Note: the PDK is modified. The flow below ran on ASAP7 with modified .lib files, in which the cells' delays, pin capacitances and power were randomly rescaled. The results are therefore not those of the original ASAP7. The other PDK files (.lef, .gds, wire RC) are unchanged.

**config.mk**
```make
export PLATFORM = asap7
export DESIGN_NAME = dmem_arbiter
export DESIGN_NICKNAME = d
export VERILOG_FILES = /design/src/rtl/dmem_arbiter.sv
export SDC_FILE = /design/constraint.sdc
export NUM_CORES = 1
export LEC_CHECK = 0
export BUFFER_PORTS_ARGS = -buffer_cell BUFx2_ASAP7_75t_R
export CORE_ASPECT_RATIO = 0.9
export CORE_MARGIN = 1
export CORE_UTILIZATION = 53
export CORNER = WC
export DETAILED_ROUTE_END_ITERATION = 8
export PLACE_DENSITY = 0.85
export SYNTH_ARGS = -nofsm -noshare
export SYNTH_HDL_FRONTEND = slang
export SYNTH_SLANG_ARGS = --single-unit
export WC_NLDM_LIB_FILES = /design/modified/asap7sc7p5t_AO_RVT_SS_nldm_211120.lib /design/modified/asap7sc7p5t_INVBUF_RVT_SS_nldm_220122.lib /design/modified/asap7sc7p5t_OA_RVT_SS_nldm_211120.lib /design/modified/asap7sc7p5t_SIMPLE_RVT_SS_nldm_211120.lib /design/modified/asap7sc7p5t_SEQ_RVT_SS_nldm_220123.lib
```
**constraint.sdc**
```tcl
# times in ps, capacitances in fF
create_clock -name Clk -period 715 [get_ports Clk]
set_clock_uncertainty 5 [all_clocks]
set_input_delay 143 -clock Clk [delete_from_list [all_inputs] [get_ports Clk]]
set_output_delay 143 -clock Clk [all_outputs]
set_load 1 [all_outputs]
```
**src/rtl/dmem_arbiter.sv**
```systemverilog
// Two-port Req/Ack arbiter in front of the data memory (P0 = CPU MEM stage, P1 = loader/debug).
// Build with DMEM_ARB_RR_EN for round-robin arbitration; the default build uses fixed P0 priority.
module dmem_arbiter #(
  parameter int AW = 32,
  parameter int DW = 32
) (
  input  logic          Clk,
  input  logic          Rst_n,
  input  logic          P0_Req,
  input  logic          P0_Write,
  input  logic [1:0]    P0_Size,
  input  logic [AW-1:0] P0_Addr,
  input  logic [DW-1:0] P0_WData,
  output logic          P0_Ack,
  output logic          P0_Err,
  output logic [DW-1:0] P0_RData,
  input  logic          P1_Req,
  input  logic          P1_Write,
  input  logic [1:0]    P1_Size,
  input  logic [AW-1:0] P1_Addr,
  input  logic [DW-1:0] P1_WData,
  output logic          P1_Ack,
  output logic          P1_Err,
  output logic [DW-1:0] P1_RData,
  output logic [AW-1:0] Mem_Address,
  output logic [DW-1:0] Mem_WriteData,
  output logic [1:0]    Mem_MemWrite,
  output logic [1:0]    Mem_MemRead,
  input  logic [DW-1:0] Mem_ReadData
);

  typedef enum logic [1:0] {IDLE, ACCESS, RESP} state_t;

  state_t        state;
  logic          gnt;
  logic          win;
  logic          sel_write;
  logic [1:0]    sel_size;
  logic [AW-1:0] sel_addr;
  logic [DW-1:0] sel_wdata;
  logic          illegal;

`ifdef DMEM_ARB_RR_EN
  logic pref;  // port that wins the next tie

  always_comb begin
    win = !P0_Req;
    if (P0_Req && P1_Req) win = pref;
  end
`else
  always_comb win = !P0_Req;
`endif

  always_comb begin
    sel_write = win ? P1_Write : P0_Write;
    sel_size  = win ? P1_Size  : P0_Size;
    sel_addr  = win ? P1_Addr  : P0_Addr;
    sel_wdata = win ? P1_WData : P0_WData;
    illegal   = (sel_size == 2'b00) ||
                (sel_size == 2'b01 && sel_addr[1:0] != 2'b00) ||
                (sel_size == 2'b10 && sel_addr[0]);
  end

  always_ff @(posedge Clk or negedge Rst_n) begin
    if (!Rst_n) begin
      state         <= IDLE;
      gnt           <= 1'b0;
`ifdef DMEM_ARB_RR_EN
      pref          <= 1'b0;
`endif
      P0_Ack        <= 1'b0;
      P1_Ack        <= 1'b0;
      P0_Err        <= 1'b0;
      P1_Err        <= 1'b0;
      P0_RData      <= '0;
      P1_RData      <= '0;
      Mem_Address   <= '0;
      Mem_WriteData <= '0;
      Mem_MemWrite  <= 2'b00;
      Mem_MemRead   <= 2'b00;
    end else begin
      case (state)
        IDLE: begin
          if (P0_Req || P1_Req) begin
            gnt <= win;
`ifdef DMEM_ARB_RR_EN
            pref <= ~win;
`endif
            if (illegal) begin
              // Rejected requests skip the memory entirely and answer next cycle.
              P0_Ack <= !win;
              P0_Err <= !win;
              P1_Ack <= win;
              P1_Err <= win;
              state  <= RESP;
            end else begin
              Mem_Address   <= sel_addr;
              Mem_WriteData <= sel_wdata;
              if (sel_write) Mem_MemWrite <= sel_size;
              else           Mem_MemRead  <= sel_size;
              state <= ACCESS;
            end
          end
        end
        ACCESS: begin
          Mem_MemWrite <= 2'b00;
          Mem_MemRead  <= 2'b00;
          if (Mem_MemRead != 2'b00) begin
            if (gnt) P1_RData <= Mem_ReadData;
            else     P0_RData <= Mem_ReadData;
          end
          P0_Ack <= !gnt;
          P1_Ack <= gnt;
          state  <= RESP;
        end
        RESP: begin
          P0_Ack <= 1'b0;
          P1_Ack <= 1'b0;
          P0_Err <= 1'b0;
          P1_Err <= 1'b0;
          state  <= IDLE;
        end
        default: state <= IDLE;
      endcase
    end
  end

endmodule
```
**asap7_excerpts/config.mk**
```make
# Some lines of asap7/config.mk
# A value set with ?= is a default, which the design's own settings replace.
export DONT_USE_CELLS          = *x1p*_ASAP7* *xp*_ASAP7*
export DONT_USE_CELLS          += SDF* ICG*
export PLACE_DENSITY ?= 0.60
export MIN_ROUTING_LAYER       ?= M2
export MIN_CLK_ROUTING_LAYER   ?= M4
export MAX_ROUTING_LAYER       ?= M7
```
**asap7_excerpts/tech.lef**
```lef
# Some lines of asap7/lef/asap7_tech_1x_201209.lef
LAYER M1
  TYPE ROUTING ;
  DIRECTION VERTICAL ;
  PITCH 0.036 ;
  WIDTH 0.018 ;
END M1
LAYER M2
  TYPE ROUTING ;
  DIRECTION HORIZONTAL ;
  WIDTH 0.018 ;
  PITCH 0.045 0.036 ;
END M2
LAYER M3
  TYPE ROUTING ;
  DIRECTION VERTICAL ;
  PITCH 0.036 ;
  WIDTH 0.018 ;
END M3
LAYER M4
  TYPE ROUTING ;
  DIRECTION HORIZONTAL ;
  PITCH 0.048 ;
  WIDTH 0.024 ;
END M4
LAYER M5
  TYPE ROUTING ;
  DIRECTION VERTICAL ;
  PITCH 0.048 ;
  WIDTH 0.024 ;
END M5
LAYER M6
  TYPE ROUTING ;
  DIRECTION HORIZONTAL ;
  PITCH 0.064 ;
  WIDTH 0.032 ;
END M6
LAYER M7
  TYPE ROUTING ;
  DIRECTION VERTICAL ;
  PITCH 0.064 ;
  WIDTH 0.032 ;
  TYPE ROUTING ;
  DIRECTION VERTICAL ;
END M7
# Some lines of asap7/lef/asap7sc7p5t_28_R_1x_220121a.lef
SITE asap7sc7p5t
  CLASS CORE ;
  SIZE 0.054 BY 0.270 ;
END asap7sc7p5t
```
**asap7_excerpts/setRC.tcl**
```tcl
# Some lines of asap7/setRC.tcl
# Resistance in kohm and capacitance in fF, per um of wire. Final timing uses extracted values instead.
set_layer_rc -layer M2 -resistance 4.62311E-02 -capacitance 1.84542E-01
set_layer_rc -layer M3 -resistance 3.63251E-02 -capacitance 1.53955E-01
set_layer_rc -layer M4 -resistance 2.03083E-02 -capacitance 1.89434E-01
set_layer_rc -layer M5 -resistance 1.93005E-02 -capacitance 1.71593E-01
set_layer_rc -layer M6 -resistance 1.18619E-02 -capacitance 1.76146E-01
set_layer_rc -layer M7 -resistance 1.25311E-02 -capacitance 1.47030E-01
set_wire_rc -signal -resistance 3.23151E-02 -capacitance 1.73323E-01
set_wire_rc -clock -resistance 5.13971E-02 -capacitance 1.44549E-01
```
**asap7_excerpts/modified/cells.lib**
```liberty
/* modified .lib: these are not the original PDK's values */
/* Excerpt of the modified library that the flow read. Cells: for some kinds of gate, the type with
   the most total area after synthesis of run 1. It also covers part of the worst setup path after
   synthesis of run 1. Some of that path's arcs have their delay table, with only the index points
   near the path's slews and loads. Of an arc's conditions, only those that set its delay on the
   path are kept. The other tables are samples, cut to their first index points. Units and nominal
   conditions, the same in each file, are given once. Everything else is left out. */
/* /design/modified/asap7sc7p5t_AO_RVT_SS_nldm_211120.lib (modified) */
library (asap7sc7p5t_AO_RVT_SS_nldm_211120) {
  delay_model : table_lookup;
  capacitive_load_unit (1,ff);
  leakage_power_unit : "1pW";
  time_unit : "1ps";
  voltage_unit : "1V";
  nom_voltage : 0.63;
  lu_table_template (delay_template_7x7_x1) {
    variable_1 : input_net_transition;
    variable_2 : total_output_net_capacitance;
  }
  power_lut_template (power_template_7x7_x1) {
    variable_1 : input_transition_time;
    variable_2 : total_output_net_capacitance;
  }
  cell (AOI21x1_ASAP7_75t_R) {
    area : 0.11664;
    leakage_power () {
      value : 1573.63;
    }
    pin (Y) {
      direction : output;
      function : "(!A1 * !B) + (!A2 * !B)";
      max_capacitance : 23.04;
      timing () {
        related_pin : "B";
        timing_sense : negative_unate;
        timing_type : combinational;
        when : "(A1 * !A2)";
        cell_rise (delay_template_7x7_x1) {
          index_1 ("10, 20, 40");
          index_2 ("0.36, 0.72, 1.44");
          values ( \
            "22.5949, 26.5415, 34.1946", \
            "27.4769, 31.3615, 38.9461", \
            "34.4707, 39.5978, 48.8749" \
          );
        }
      }
      internal_power () {
        related_pin : "B";
        when : "(!A1 * !A2)";
        rise_power (power_template_7x7_x1) {
          index_1 ("5, 10, 20");
          index_2 ("0.36, 0.72");
          values ( \
            "0.272887, 0.276228", \
            "0.268184, 0.269956", \
            "0.262756, 0.264501" \
          );
        }
      }
    }
    pin (A1) {
      direction : input;
      capacitance : 1.05004;
    }
    pin (A2) {
      direction : input;
      capacitance : 0.903059;
    }
    pin (B) {
      direction : input;
      capacitance : 1.08768;
    }
  }
}
/* /design/modified/asap7sc7p5t_INVBUF_RVT_SS_nldm_220122.lib (modified) */
library (asap7sc7p5t_INVBUF_RVT_SS_nldm_211120) {
  lu_table_template (delay_template_7x7_x1) {
    variable_1 : input_net_transition;
    variable_2 : total_output_net_capacitance;
  }
  cell (BUFx2_ASAP7_75t_R) {
    area : 0.0729;
    leakage_power () {
      value : 3092.88;
    }
    pin (Y) {
      direction : output;
      function : "A";
      max_capacitance : 92.16;
      timing () {
        related_pin : "A";
        timing_sense : positive_unate;
        timing_type : combinational;
        cell_fall (delay_template_7x7_x1) {
          index_1 ("10, 20, 40, 80");
          index_2 ("5.76, 11.52, 23.04");
          values ( \
            "47.7491, 64.2522, 96.2815", \
            "51.8782, 68.4105, 100.473", \
            "59.8663, 76.2271, 108.215", \
            "73.2138, 89.8359, 121.783" \
          );
        }
      }
    }
    pin (A) {
      direction : input;
      capacitance : 0.35455;
    }
  }
  cell (INVx1_ASAP7_75t_R) {
    area : 0.04374;
    leakage_power () {
      value : 806.16;
    }
    pin (Y) {
      direction : output;
      function : "!A";
      max_capacitance : 46.08;
      timing () {
        related_pin : "A";
        timing_sense : negative_unate;
        timing_type : combinational;
        cell_fall (delay_template_7x7_x1) {
          index_1 ("5, 10");
          index_2 ("0.72, 1.44, 2.88");
          values ( \
            "8.66782, 12.4545, 19.9127", \
            "10.7412, 14.4183, 21.9472" \
          );
        }
      }
    }
    pin (A) {
      direction : input;
      capacitance : 0.387773;
    }
  }
}
/* /design/modified/asap7sc7p5t_OA_RVT_SS_nldm_211120.lib (modified) */
library (asap7sc7p5t_OA_RVT_SS_nldm_211120) {
  lu_table_template (delay_template_7x7_x1) {
    variable_1 : input_net_transition;
    variable_2 : total_output_net_capacitance;
  }
  power_lut_template (power_template_7x7_x1) {
    variable_1 : input_transition_time;
    variable_2 : total_output_net_capacitance;
  }
  cell (OA211x2_ASAP7_75t_R) {
    area : 0.11664;
    pin (Y) {
      direction : output;
      function : "(A1 * B * C) + (A2 * B * C)";
      max_capacitance : 92.16;
      timing () {
        related_pin : "B";
        timing_sense : positive_unate;
        timing_type : combinational;
        when : "(A1 * A2 * C)";
        cell_fall (delay_template_7x7_x1) {
          index_1 ("5, 10");
          index_2 ("1.44, 2.88");
          values ( \
            "89.0214, 99.5129", \
            "91.8834, 102.404" \
          );
        }
      }
    }
    pin (A1) {
      direction : input;
      capacitance : 0.402741;
    }
    pin (A2) {
      direction : input;
      capacitance : 0.428449;
    }
    pin (B) {
      direction : input;
      capacitance : 0.324798;
    }
    pin (C) {
      direction : input;
      capacitance : 0.333889;
    }
  }
  cell (OA31x2_ASAP7_75t_R) {
    area : 0.2187;
    leakage_power () {
      value : 3863.95;
    }
    pin (Y) {
      direction : output;
      function : "(A1 * B1) + (A2 * B1) + (A3 * B1)";
      max_capacitance : 92.16;
      internal_power () {
        related_pin : "B1";
        when : "(!A1 * !A2 * A3)";
        rise_power (power_template_7x7_x1) {
          index_1 ("5, 10");
          index_2 ("1.44, 2.88, 5.76");
          values ( \
            "0.128174, 0.132737, 0.137491", \
            "0.127034, 0.131251, 0.136259" \
          );
        }
      }
    }
    pin (A1) {
      direction : input;
      capacitance : 0.730824;
    }
    pin (A2) {
      direction : input;
      capacitance : 0.734614;
    }
    pin (A3) {
      direction : input;
      capacitance : 0.89364;
    }
    pin (B1) {
      direction : input;
      capacitance : 0.414881;
    }
  }
}
/* /design/modified/asap7sc7p5t_SIMPLE_RVT_SS_nldm_211120.lib (modified) */
library (asap7sc7p5t_SIMPLE_RVT_SS_nldm_211120) {
  lu_table_template (delay_template_7x7_x1) {
    variable_1 : input_net_transition;
    variable_2 : total_output_net_capacitance;
  }
  cell (AND2x2_ASAP7_75t_R) {
    area : 0.08748;
    leakage_power () {
      value : 3342.52;
    }
    pin (Y) {
      direction : output;
      function : "(A * B)";
      max_capacitance : 92.16;
      timing () {
        related_pin : "A";
        timing_sense : positive_unate;
        timing_type : combinational;
        cell_rise (delay_template_7x7_x1) {
          index_1 ("5, 10, 20");
          index_2 ("1.44, 2.88, 5.76");
          values ( \
            "40.2309, 48.2976, 62.5056", \
            "42.2582, 50.321, 64.5389", \
            "45.9826, 54.0202, 68.2337" \
          );
        }
      }
    }
    pin (A) {
      direction : input;
      capacitance : 0.304297;
    }
    pin (B) {
      direction : input;
      capacitance : 0.333464;
    }
  }
  cell (NAND2x1_ASAP7_75t_R) {
    area : 0.08748;
    leakage_power () {
      value : 866.915;
    }
    pin (Y) {
      direction : output;
      function : "(!A) + (!B)";
      max_capacitance : 46.08;
      timing () {
        related_pin : "A";
        timing_sense : negative_unate;
        timing_type : combinational;
        cell_rise (delay_template_7x7_x1) {
          index_1 ("5, 10, 20");
          index_2 ("0.72, 1.44");
          values ( \
            "26.4184, 34.7952", \
            "29.3202, 37.769", \
            "35.5638, 43.9614" \
          );
        }
      }
    }
    pin (A) {
      direction : input;
      capacitance : 0.841658;
    }
    pin (B) {
      direction : input;
      capacitance : 0.841244;
    }
  }
  cell (NOR2x1_ASAP7_75t_R) {
    area : 0.08748;
    leakage_power () {
      value : 1298.43;
    }
    pin (Y) {
      direction : output;
      function : "(!A * !B)";
      max_capacitance : 46.08;
      timing () {
        related_pin : "A";
        timing_sense : negative_unate;
        timing_type : combinational;
        cell_rise (delay_template_7x7_x1) {
          index_1 ("5, 10");
          index_2 ("0.72, 1.44, 2.88");
          values ( \
            "18.2676, 24.3592, 36.4095", \
            "20.4056, 26.5424, 38.6422" \
          );
        }
      }
    }
    pin (A) {
      direction : input;
      capacitance : 0.799174;
    }
    pin (B) {
      direction : input;
      capacitance : 0.812306;
    }
  }
  cell (OR2x2_ASAP7_75t_R) {
    area : 0.08748;
    leakage_power () {
      value : 2737.3;
    }
    pin (Y) {
      direction : output;
      function : "(A) + (B)";
      max_capacitance : 92.16;
      timing () {
        related_pin : "A";
        timing_sense : positive_unate;
        timing_type : combinational;
        cell_fall (delay_template_7x7_x1) {
          index_1 ("40, 80, 160");
          index_2 ("1.44, 2.88, 5.76");
          values ( \
            "48.2689, 53.9414, 63.3822", \
            "56.7934, 62.7768, 72.377", \
            "68.043, 74.3, 84.5021" \
          );
        }
      }
    }
    pin (A) {
      direction : input;
      capacitance : 0.387888;
    }
    pin (B) {
      direction : input;
      capacitance : 0.399193;
    }
  }
  cell (TIEHIx1_ASAP7_75t_R) {
    area : 0.04374;
    leakage_power () {
      value : 1.43322;
    }
    pin (H) {
      direction : output;
      function : "1";
    }
  }
}
/* /design/modified/asap7sc7p5t_SEQ_RVT_SS_nldm_220123.lib (modified) */
library (asap7sc7p5t_SEQ_RVT_SS_nldm_220123) {
  lu_table_template (delay_template_7x7) {
    variable_1 : input_net_transition;
    variable_2 : total_output_net_capacitance;
  }
  power_lut_template (passive_power_template_7x1) {
    variable_1 : input_transition_time;
  }
  cell (DFFASRHQNx1_ASAP7_75t_R) {
    area : 0.37908;
    leakage_power () {
      value : 5285.79;
    }
    pin (QN) {
      direction : output;
      function : "IQN";
      max_capacitance : 46.08;
      timing () {
        related_pin : "CLK";
        timing_sense : non_unate;
        timing_type : rising_edge;
        cell_rise (delay_template_7x7) {
          index_1 ("5, 10");
          index_2 ("0.72, 1.44, 2.88");
          values ( \
            "110.1, 121.971, 141.656", \
            "112.79, 124.682, 144.361" \
          );
        }
      }
    }
    pin (CLK) {
      direction : input;
      capacitance : 0.329826;
      internal_power () {
        when : "(!D * !RESETN * !SETN * !QN)";
        rise_power (passive_power_template_7x1) {
          index_1 ("5, 10, 20");
          values ( \
            "0.167692, 0.16645, 0.164483" \
          );
        }
      }
    }
    pin (D) {
      direction : input;
      capacitance : 0.401136;
    }
    pin (RESETN) {
      direction : input;
      capacitance : 0.535059;
    }
    pin (SETN) {
      direction : input;
      capacitance : 0.780072;
    }
    ff (IQN,IQNN) {
      clear : "!SETN";
      clocked_on : "CLK";
      next_state : "!D";
      preset : "!RESETN";
    }
  }
}
```
The following results are with the modified .lib, not the original.
=== The excerpt's cells in the synthesized netlist of run 1 ===
{| class="wikitable"
|+ Instances and area
! cell !! count !! area (um2)
|-
| DFFASRHQNx1 || 139 || 52.692
|-
| OA31x2 || 65 || 14.216
|-
| AOI21x1 || 67 || 7.815
|-
| INVx1 || 145 || 6.342
|-
| NOR2x1 || 68 || 5.949
|-
| OR2x2 || 64 || 5.599
|-
| BUFx2 || 47 || 3.426
|-
| AND2x2 || 11 || 0.962
|-
| NAND2x1 || 8 || 0.700
|-
| OA211x2 || 3 || 0.350
|-
| TIEHIx1 || 1 || 0.044
|-
| other types (20) || 182 || 20.237
|-
| total || 800 || 118.331
|}

=== Worst setup path after synthesis of run 1, arc by arc ===
No wires, ideal clock.

* Path kind: input to register
* Arrival at the input port: 143.0 ps

{| class="wikitable"
|+ Arc by arc
! cell !! arc !! transitions !! input transition (ps) !! fanout !! output load (fF) !! arc delay (ps)
|-
| INVx1 || A->Y || rise->fall || 0.0 || 1 || 0.32 || 4.4
|-
| OA211x2 || B->Y || fall->fall || 5.3 || 3 || 1.64 || 90.7
|-
| OR2x2 || A->Y || fall->fall || 43.2 || 1 || 0.41 || 44.9
|-
| BUFx3 || A->Y || fall->fall || 16.3 || 5 || 1.93 || 34.1
|-
| BUFx3 || A->Y || fall->fall || 16.2 || 10 || 5.80 || 43.1
|-
| BUFx2 || A->Y || fall->fall || 30.3 || 10 || 7.31 || 60.4
|-
| OA31x2 || A1->Y || fall->fall || 49.1 || 1 || 1.09 || 74.1
|-
| AOI21x1 || B->Y || fall->rise || 32.7 || 1 || 0.40 || 32.4
|}

* Data arrival time: 527.1 ps
* Required time: 650.0 ps
* Setup slack: 123.0 ps

The following results are with the modified .lib, not the original.
==> results of run 1 <==
## cell usage in the layout (no fill, tap or decap)
cell and count:
AND2x2 11, AND3x1 4, AND4x1 3, AO21x1 73, AO221x1 3, AO31x2 2, AO32x1 1, AOI211x1 1
AOI21x1 67, AOI221x1 1, AOI22x1 1, BUFx10 16, BUFx2 304, BUFx24 2, BUFx3 1, BUFx4 1
BUFx5 1, BUFx6f 25, CKINVDCx10 1, CKINVDCx5p33 3, CKINVDCx6p67 1, CKINVDCx8 3, DFFASRHQNx1 139, INVx1 144
INVx3 1, INVx4 1, INVx5 3, NAND2x1 8, NAND2x2 1, NOR2x1 68, NOR3x1 2, OA211x2 3
OA21x2 3, OA31x2 65, OAI21x1 66, OR2x2 64, OR3x1 1, OR4x1 4, TIEHIx1 139
## cells by family after synthesis
kind of cell           synth area share (%)
AOI/OAI and AO/OA                      32.4
other                                0.0370
and+or+nand+nor                        12.5
DFF                                    44.5
buffers and inverters                  10.5
## final cells by class
class,count,area share (%)
Clock buffer,20,2.79
Clock inverter,12,1.95
Inverter,145,4.12
Multi-Input combinational cell,452,34.4
Sequential cell,139,34.1
Tap cell,104,1.96
Tie cell,139,3.93
Timing Repair Buffer,330,16.8
## worst min-delay path by stage
stage	cells after the start	from	end	slack (ps)
after floorplan	0	Rst_n	Mem_Address[0]	97
after global placement	1	Mem_MemWrite[1]	Mem_MemWrite[1]	122
after detailed placement	1	Mem_MemWrite[1]	Mem_MemWrite[1]	121
after CTS	1	Rst_n	Mem_WriteData[14]	16
after global routing	1	Rst_n	Mem_WriteData[14]	4
final	1	Rst_n	Mem_WriteData[14]	10
## flip-flops by register name (all words and copies together) (netlist names), 2 cells and up
signal,count
Mem_Address,32
P0_RData,32
state,2
P1_RData,32
Mem_MemRead,2
Mem_WriteData,32
Mem_MemWrite,2
## per-stage QoR
stage	setup WS (ps)	util (%)	hold WS (ps)
3_3_place_gp	46.5	66.7	122
2_1_floorplan	123	-	96.8
3_5_place_dp	31.1	66.7	121
4_1_cts	141	70.1	16.3
5_1_grt	111	70.1	4.13
6_report	128	70.1	9.73
## metal layers
metal | vias to the layer above | share of wire (%)
M4 | 174 | 13
M5 | 0 | 5.7
M2 | 4638 | 35
M6 | 0 | 0
M7 | - | 0
M1 | 3300 | -
M3 | 721 | 46
## where the power goes
| group | switching [W] | internal [W] | leakage (nW) |
|---|---|---|---|
| logic | 0.000164 | 0.000221 | 1370 |
| registers | 0.0000431 | 0.000231 | 451 |
| clock network | 0.0000656 | 0.000117 | 179 |
==> qor.csv, run 1 <==
stage;metric;value;unit
outcome;status;finished clean;
clock_tree;clkSinkCount;139;
synthesis;synthTopCellsByCount;INVx1, DFFASRHQNx1, AO21x1;
placement;io_buffers;305;
sta;hold_viol_final;0;
sta;max_freq;1700;MHz
synthesis;ys_seq_elements;139;
route;routed_wl;2670;um
synthesis;async_flop_share;100;%
worst_setup_path;slowest_delay;129;ps
pwr;p_total;0.000844;W
synthesis;yosysUniqueCellTypes;31;
die;initial_utilization;53.6;%
sta;post-route-period-util;82.1;%
worst_setup_path;crit_path_cell_trace;BUFx6f > INVx1 > AND4x1 > BUFx6f > AO21x1;
clock_tree;clock_latency;126;ps
clock_tree;cts_tree;built;
placement;hpwl;2040;um
route;wl_m4;346;um
worst_setup_path;cp_common_cell;BUFx6f;
clock_tree;cts_resized;0;
synthesis;syn_area;118;um2
worst_hold_path;min_path_type;in -> async;
finish;nFillCells;1119;
global_route;grt.busiest_layer;M2;
global_route;gr-total-overflow;0;
synthesis;synth_area_leaders;DFFASRHQNx1, OA31x2, AOI21x1, OAI21x1, AO21x1;
clock_tree;path_clk_slew;25;ps
clock_tree;clock_path_buffers;2;
route;drt-m2-wl;939;um
clock_tree;cts_setup_buffers;0;
pwr;peakVddDrop;2.46;mV
die;coreArea;221;um2
global_route;grtUsagem2;25.4;%
worst_setup_path;endpoint_kind;flip-flop;
job;drv_cap;0;
worst_setup_path;worst-path-stages;5;
finish;multi_input_area;53.1;um2
synthesis;syn-mean-instance-area;0.148;um2
worst_setup_path;reg2reg_slack;128;ps
route;route.vias.total;8833;
synthesis;synth.most_common_cell;INVx1;
sta;slew_headroom;34.4;%
die;io_pins;306;
finish;drive_gt1_share;41.4;%
global_route;grtUsagem3;21.1;%
sta;tightest_slew;210;ps
worst_setup_path;critical_path_class;reg -> reg;
worst_setup_path;path_max_fanout;44;
synthesis;synth_top_area_share;44.5;%
sta;period_minus_slack;587;ps
worst_setup_path;startpoint_type;flip-flop;
finish;stdcell_count;1341;
synthesis;yosys_warnings;1;
global_route;grt_pass1_vias;8415;
sta;drv_slew;0;
route;wl_m3;1230;um
route;via_per_inst;6.59;
worst_setup_path;cp.required;788;ps
worst_setup_path;arrival;661;ps
worst_setup_path;rr_worst_depth;5;
worst_setup_path;cp-startpoint;state[0];
finish;fin_nets;1394;
sta;fin_setup_tns;0;ps
worst_setup_path;crit_end;P0_RData[21];
finish;design_area;155;um2
synthesis;syn_inst;800;
synthesis;synthFlopType;DFFASRHQNx1;
clock_tree;cts_buffers;17;
route;drc_errors;0;
global_route;grt_pass1_wl;4250;um
placement;place_congestion;0.570;
placement;place_inst;1309;
global_route;use_m4;5.36;%
clock_tree;htreeDepth;4;
route;wire_per_inst;1.99;um
route;drtIter0Drc;236;
global_route;grt_max_degree;75;
worst_setup_path;reg2reg_from;state[0];
clock_tree;holdBufCountCts;0;
worst_setup_path;critPathBufInv;3;
worst_setup_path;r2r_end;P0_RData[21];
synthesis;synth.largest_area_cell;DFFASRHQNx1;
finish;antennaDiodeCount;0;
synthesis;yosysSeqAreaShare;44.5;%
die;rows;52;
worst_setup_path;crit_family;buffers and inverters;
global_route;grt_util_all_layers;11.3;%
sta;grt_setup_unrepaired;false;
pwr;power.density;5460;nW/um2
placement;placed_area;147;um2
sta;setup_viol;0;
route;drtAntennaViolNets;0;
die;die_y;16.2;um
finish;seq_area;52.7;um2
pwr;leakage;2000;nW
die;die_w;17.8;um
die;dieArea;287;um2
worst_setup_path;slowest_stage;DFFASRHQNx1;
route;dr.pass1.iters;3;
finish;syn_to_final_growth;30.6;%
clock_tree;cts_root_buf;BUFx4;
No activity file was read; power rests on OpenSTA's default activity.
==> run 2, diff against run 1 <==
ABC_AREA = 1   (was default)
CORE_UTILIZATION = 47   (was 53)
PLACE_DENSITY = 0.8   (was 0.85)
clock period = 480 ps   (was 715 ps; I/O delays follow)
The following results are with the modified .lib, not the original.
==> qor.csv, run 2 <==
stage;metric;value;unit
job;drv_cap;0;
finish;fin_nets;1521;
route;wl_m3;1330;um
clock_tree;cts_root_buf;BUFx4;
finish;antennaDiodeCount;0;
route;routed_wl;2670;um
sta;post-route-period-util;114;%
outcome;status;finished, violations left;
worst_setup_path;r2r_end;P1_RData[6];
finish;final_common_cell;BUFx2;
clock_tree;clock_path_buffers;2;
route;wire_per_inst;1.81;um
sta;drv_slew;0;
worst_hold_path;min_from;Mem_ReadData[2];
die;dieArea;318;um2
route;via_per_inst;5.95;
worst_setup_path;crit_path_cell_trace;INVx2 > BUFx6f > NOR2x2 > INVx3 > NOR2x2 > OA21x2 > BUFx6f > BUFx12f > BUFx12f > NOR2x1 > AO21x1;
global_route;grt_util_all_layers;10.0;%
worst_setup_path;path_max_fanout;5;
synthesis;synth_top_area_share;44.8;%
route;drt-m2-wl;868;um
clock_tree;clock_latency;129;ps
synthesis;synthTopCellsByCount;NOR2x1, INVx1, DFFASRHQNx1;
sta;period_minus_slack;548;ps
synthesis;synthFlopType;DFFASRHQNx1;
clock_tree;clkSinkCount;139;
synthesis;syn-mean-instance-area;0.138;um2
sta;tightest_slew;182;ps
clock_tree;htreeDepth;4;
synthesis;synth-compound-area-share;11.9;%
route;drtAntennaViolNets;0;
worst_setup_path;endpoint_kind;flip-flop;
synthesis;synth-adder-area-share;0;%
die;io_pins;306;
synthesis;synth.largest_area_cell;DFFASRHQNx1;
synthesis;synth.most_common_cell;NOR2x1;
worst_setup_path;slowest_delay;146;ps
route;drtIter0Drc;160;
finish;mostFrequentLayoutCells;BUFx2, NOR2x2, INVx1;
pwr;p_total;0.00146;W
worst_hold_path;min_path_type;in -> reg;
synthesis;yosys_warnings;1;
synthesis;yosysUniqueCellTypes;22;
pwr;power.density;8530;nW/um2
global_route;grt_pass1_vias;8585;
worst_setup_path;critical_path_class;reg -> reg;
worst_setup_path;crit_end;P1_RData[6];
synthesis;async_flop_share;100;%
worst_setup_path;cp.required;558;ps
worst_setup_path;reg2reg_slack;-68;ps
sta;setup_viol;132;
die;coreArea;247;um2
synthesis;syn_area;118;um2
global_route;gr-total-overflow;0;
placement;io_buffers;305;
clock_tree;cts_buffers;17;
synthesis;syn_inst;851;
placement;place_congestion;0.548;
die;die_w;18.7;um
synthesis;yosysSeqAreaShare;44.8;%
sta;grt_setup_unrepaired;true;
synthesis;synth_area_leaders;DFFASRHQNx1, NOR2x2, NOR2x1, AO21x1, INVx1;
global_route;use_m4;4.21;%
pwr;peakVddDrop;5.08;mV
finish;fin_util;69.5;%
global_route;grtUsagem2;21.0;%
global_route;grt_pass1_wl;4100;um
route;wl_m4;304;um
sta;hold_viol_final;0;
clock_tree;cts_tree;built;
die;die_y;17.0;um
die;initial_utilization;47.6;%
outcome;violations;negative setup slack;
worst_setup_path;cp-startpoint;state[1];
route;route.vias.total;8769;
global_route;grtUsagem3;20.3;%
route;dr.pass1.iters;2;
pwr;leakage;2670;nW
worst_setup_path;slowest_stage;DFFASRHQNx1;
global_route;grt_max_degree;67;
worst_setup_path;reg2reg_from;state[1];
die;rows;55;
sta;setup_ws;-68.4;ps
synthesis;synth_xor_area_share;0;%
synthesis;synth_comb_area_leader;simple AND/OR/NAND/NOR gates;
placement;hpwl;2050;um
worst_setup_path;startpoint_type;flip-flop;
global_route;grt.busiest_layer;M2;
clock_tree;path_clk_slew;28;ps
finish;syn_to_final_growth;45.9;%
worst_setup_path;rr_worst_depth;11;
synthesis;ys_seq_elements;139;
sta;slew_headroom;43.3;%
synthesis;synth-simple-area-share;33.3;%
sta;hold-worst-slack;8.10;ps
sta;max_freq;1820;MHz
route;drc_errors;0;
finish;drive_gt1_share;51.0;%
worst_setup_path;arrival;626;ps
[run 2: cell count changes in the layout (fill, tap and decap cells not counted), moves of 23 or more]
cell and change:
OA31x2 -65, AND2x2 +53, OAI21x1 -33, BUFx12f +27
AO21x1 +28, NOR2x2 +172, OR2x2 -64, NAND2x2 +29
AOI21x1 -58, BUFx6f +23
[run 2: kinds of logic (layout without fill, tap and decap cells)]
family | Yosys count | count (layout)
and+or+nand+nor | 369 | 369
buffers and inverters | 197 | 571
AOI/OAI and AO/OA | 145 | 145
DFF | 139 | 139
other | 1 | 139
[run 2: worst min-delay path by stage]
stage / to / slack (ps) / depth (start not counted)
floorplan: Mem_Address[0] / 50 / 0
global placement: Mem_WriteData[19] / 83 / 1
detailed placement: Mem_WriteData[17] / 83 / 1
CTS: P0_RData[0] / 5 / 3
global route: P1_RData[2] / -0.5 / 2
finish: P0_RData[2] / 8 / 3
[run 2: final cells by class]
type	instances	area, um2
Tap cell	110	3.21
Tie cell	139	6.08
Multi-Input combinational cell	514	58.9
Timing Repair Buffer	385	36.8
Fill cell	1183	75.4
Clock inverter	11	2.43
Sequential cell	139	52.7
Clock buffer	20	4.36
Timing Repair inverter	1	0.0875
Inverter	154	7.04
[run 2: metal layers]
layer	share of wire, %	up-vias
M6	0	0
M2	32	4582
M5	6.4	0
M1	-	3382
M4	11	198
M7	0	-
M3	50	607
[run 2: where the power goes]
part           internal, W  total (W)  switching, W
Sequential        0.000371   0.000433     0.0000613
Clock             0.000172   0.000269     0.0000975
Combinational     0.000410   0.000761      0.000349
[run 2: repair_timing]
action | CTS | global route
endpoints found under the setup margin | 132 | 136
resized for setup | 31 | 34
endpoints found under the hold margin | 13 | 0
hold buffers | 2 | 0
pin swaps | 4 | 8
setup buffers | 6 | 8
cloned | 5 | 8
[run 2: worst max-delay path: cells and delay by family, from the launching register on]
kind	cells	cell delay, ps
simple gates	3	67
flops	1	146
buf+inv	6	184
compound gates	2	99
[run 2: through the flow]
step	worst slack, ps	instance area (um2)	setup TNS, ps	cells
4_1_cts	-54.4	168	-5085	1459
3_5_place_dp	-154	157	-11462	1415
5_1_grt	-83.2	172	-7796	1473
3_3_place_gp	-144	157	-10401	1415
6_report	-68.4	172	-5685	1473
2_1_floorplan	-60.2	132	-5734	989
==> run 3, diff against run 2 <==
BUFFER_PORTS_ARGS = default   (was -buffer_cell BUFx2_ASAP7_75t_R)
CORE_UTILIZATION = 59   (was 47)
CTS_BUF_LIST = BUFx4_ASAP7_75t_R BUFx8_ASAP7_75t_R   (was default)
DONT_BUFFER_PORTS = 1   (was default)
PLACE_DENSITY = 0.82   (was 0.8)
The following results are with the modified .lib, not the original.
==> qor.csv, run 3 (synthesis results as in run 2) <==
stage;metric;value;unit
outcome;status;finished, violations left;
outcome;violations;negative setup slack;
clock_tree;cts_buffers;17;
die;io_pins;306;
worst_setup_path;crit_path_cell_trace;INVx2 > NOR2x2 > INVx3 > NOR2x2 > OA21x2 > BUFx6f > BUFx12f > NOR2x2 > AO21x1;
placement;place_ws;-61.8;ps
route;drc_errors;0;
finish;multi_input_area;60.2;um2
global_route;grt_max_degree;140;
die;die_w;16.9;um
worst_setup_path;cp.required;551;ps
clock_tree;path_clk_slew;29;ps
clock_tree;clock_path_buffers;2;
route;drtIter0Drc;180;
finish;seq_area;52.7;um2
worst_setup_path;crit_family;buffers and inverters;
die;initial_utilization;59.9;%
global_route;grt_util_all_layers;12.0;%
route;via_per_inst;6.57;
finish;antennaDiodeCount;0;
finish;syn_to_final_growth;30.6;%
global_route;grt_pass1_wl;3970;um
worst_setup_path;cp_common_cell;NOR2x2;
sta;post-route-period-util;113;%
die;rows;49;
route;dr.pass1.iters;4;
pwr;power.density;8430;nW/um2
clock_tree;htreeDepth;4;
sta;drv_slew;0;
worst_hold_path;min_path_type;in -> async;
finish;final_common_cell;NOR2x2;
sta;setup_viol;134;
clock_tree;clock_latency;119;ps
route;route.vias.total;7812;
worst_setup_path;slowest_stage;DFFASRHQNx1;
placement;io_buffers;0;
sta;slew_headroom;53.5;%
pwr;leakage;2300;nW
finish;fin_util;78.2;%
placement;place_inst;1094;
worst_setup_path;critPathBufInv;4;
finish;fin_nets;1248;
route;drtAntennaViolNets;0;
route;drt-m2-wl;796;um
die;die_y;15.4;um
clock_tree;cts_tree;built;
sta;grt_setup_unrepaired;true;
clock_tree;clkSinkCount;139;
clock_tree;cts_root_buf;BUFx4;
route;routed_wl;2660;um
route;wl_m4;379;um
worst_setup_path;endpoint_kind;flip-flop;
worst_setup_path;critical_path_class;reg -> reg;
global_route;gr-total-overflow;0;
sta;tightest_slew;149;ps
job;drv_cap;0;
worst_setup_path;startpoint_type;flip-flop;
sta;hold_viol_final;0;
pwr;peakVddDrop;3.25;mV
finish;mostFrequentLayoutCells;NOR2x2, INVx1, DFFASRHQNx1, TIEHIx1, AO21x1;
sta;period_minus_slack;540;ps
die;dieArea;260;um2
worst_setup_path;path_max_fanout;8;
worst_setup_path;arrival;612;ps
finish;nFillCells;828;
route;wl_m3;1290;um
global_route;grt_pass1_vias;7601;
sta;setup_ws;-60.5;ps
die;coreArea;196;um2
placement;place_congestion;0.572;
finish;drive_gt1_share;40.6;%
sta;hold-worst-slack;10.2;ps
finish;stdcell_count;1189;
worst_setup_path;slowest_delay;147;ps
sta;max_freq;1850;MHz
placement;hpwl;1820;um
route;wire_per_inst;2.24;um
==> run 3: changes by cell type in the layout (fill, tap and decap cells not counted), moves of 6 or more <==
cell,before,now
BUFx12f,27,33
NOR2x2,172,190
NOR2x1,89,71
BUFx8,0,17
BUFx6f,48,40
BUFx2,306,35
BUFx10,16,1
==> run 3: layout make-up <==
cell class,instances,area share (%)
well taps,98,1.86
tie cells,139,3.96
repair buffers,112,11.6
flip-flops and latches,139,34.3
inverters,154,4.60
repair inverters,1,0.0475
multi-input cells,514,39.2
clock inverters,15,2.52
clock buffers,17,1.89
==> run 3: final timing paths <==
check                            startpoint                end  slack [ps]  depth (start not counted)
hold / removal                        Rst_n  Mem_WriteData[25]          10                          3
max in group asynchronous             Rst_n    Mem_MemWrite[0]         300                          4
setup / recovery                   state[1]       P1_RData[23]         -60                          9
setup reg to reg                   state[1]       P1_RData[23]         -60                          9
min in group Clk           Mem_ReadData[27]       P1_RData[27]          14                          2
hold reg to reg                 P0_RData[0]        P0_RData[0]         118                          1
==> run 3: where the power goes <==
group          total, W  switching [W]  internal, W  leakage, nW
clock network  0.000223       0.000102     0.000121          130
registers      0.000435      0.0000647     0.000370          455
logic          0.000636       0.000333     0.000301         1710
==> run 3: stage by stage <==
stage | area, um2 | setup TNS, ps | power (W)
4_1_cts | 151 | -4919 | 0.00128
3_3_place_gp | 134 | -4079 | 0.000984
3_5_place_dp | 134 | -5257 | 0.000998
6_report | 154 | -5859 | 0.00129
5_1_grt | 154 | -8497 | 0.00134
2_1_floorplan | 132 | -5734 | 0.000924
==> run 3: layer usage <==
metal  part of all wire, %  GRT usage [%]
M2                      30           24.6
M5                     7.2           5.12
M7                       0              0
M3                      49           23.4
M6                       0              0
M4                      14           6.41
==> run 3: repair_timing <==
item | 4_1_cts | 5_1_grt
setup buffers | 9 | 5
setup endpoints to repair | 131 | 137
pin swaps | 35 | 15
cloned | 14 | 4
hold buffers | 35 | 1
hold endpoints to repair | 204 | 65
==> run 3: tightest hold or removal path, stage by stage <==
cell,delay (ps)
BUFx2,21
BUFx2,26
BUFx8,64
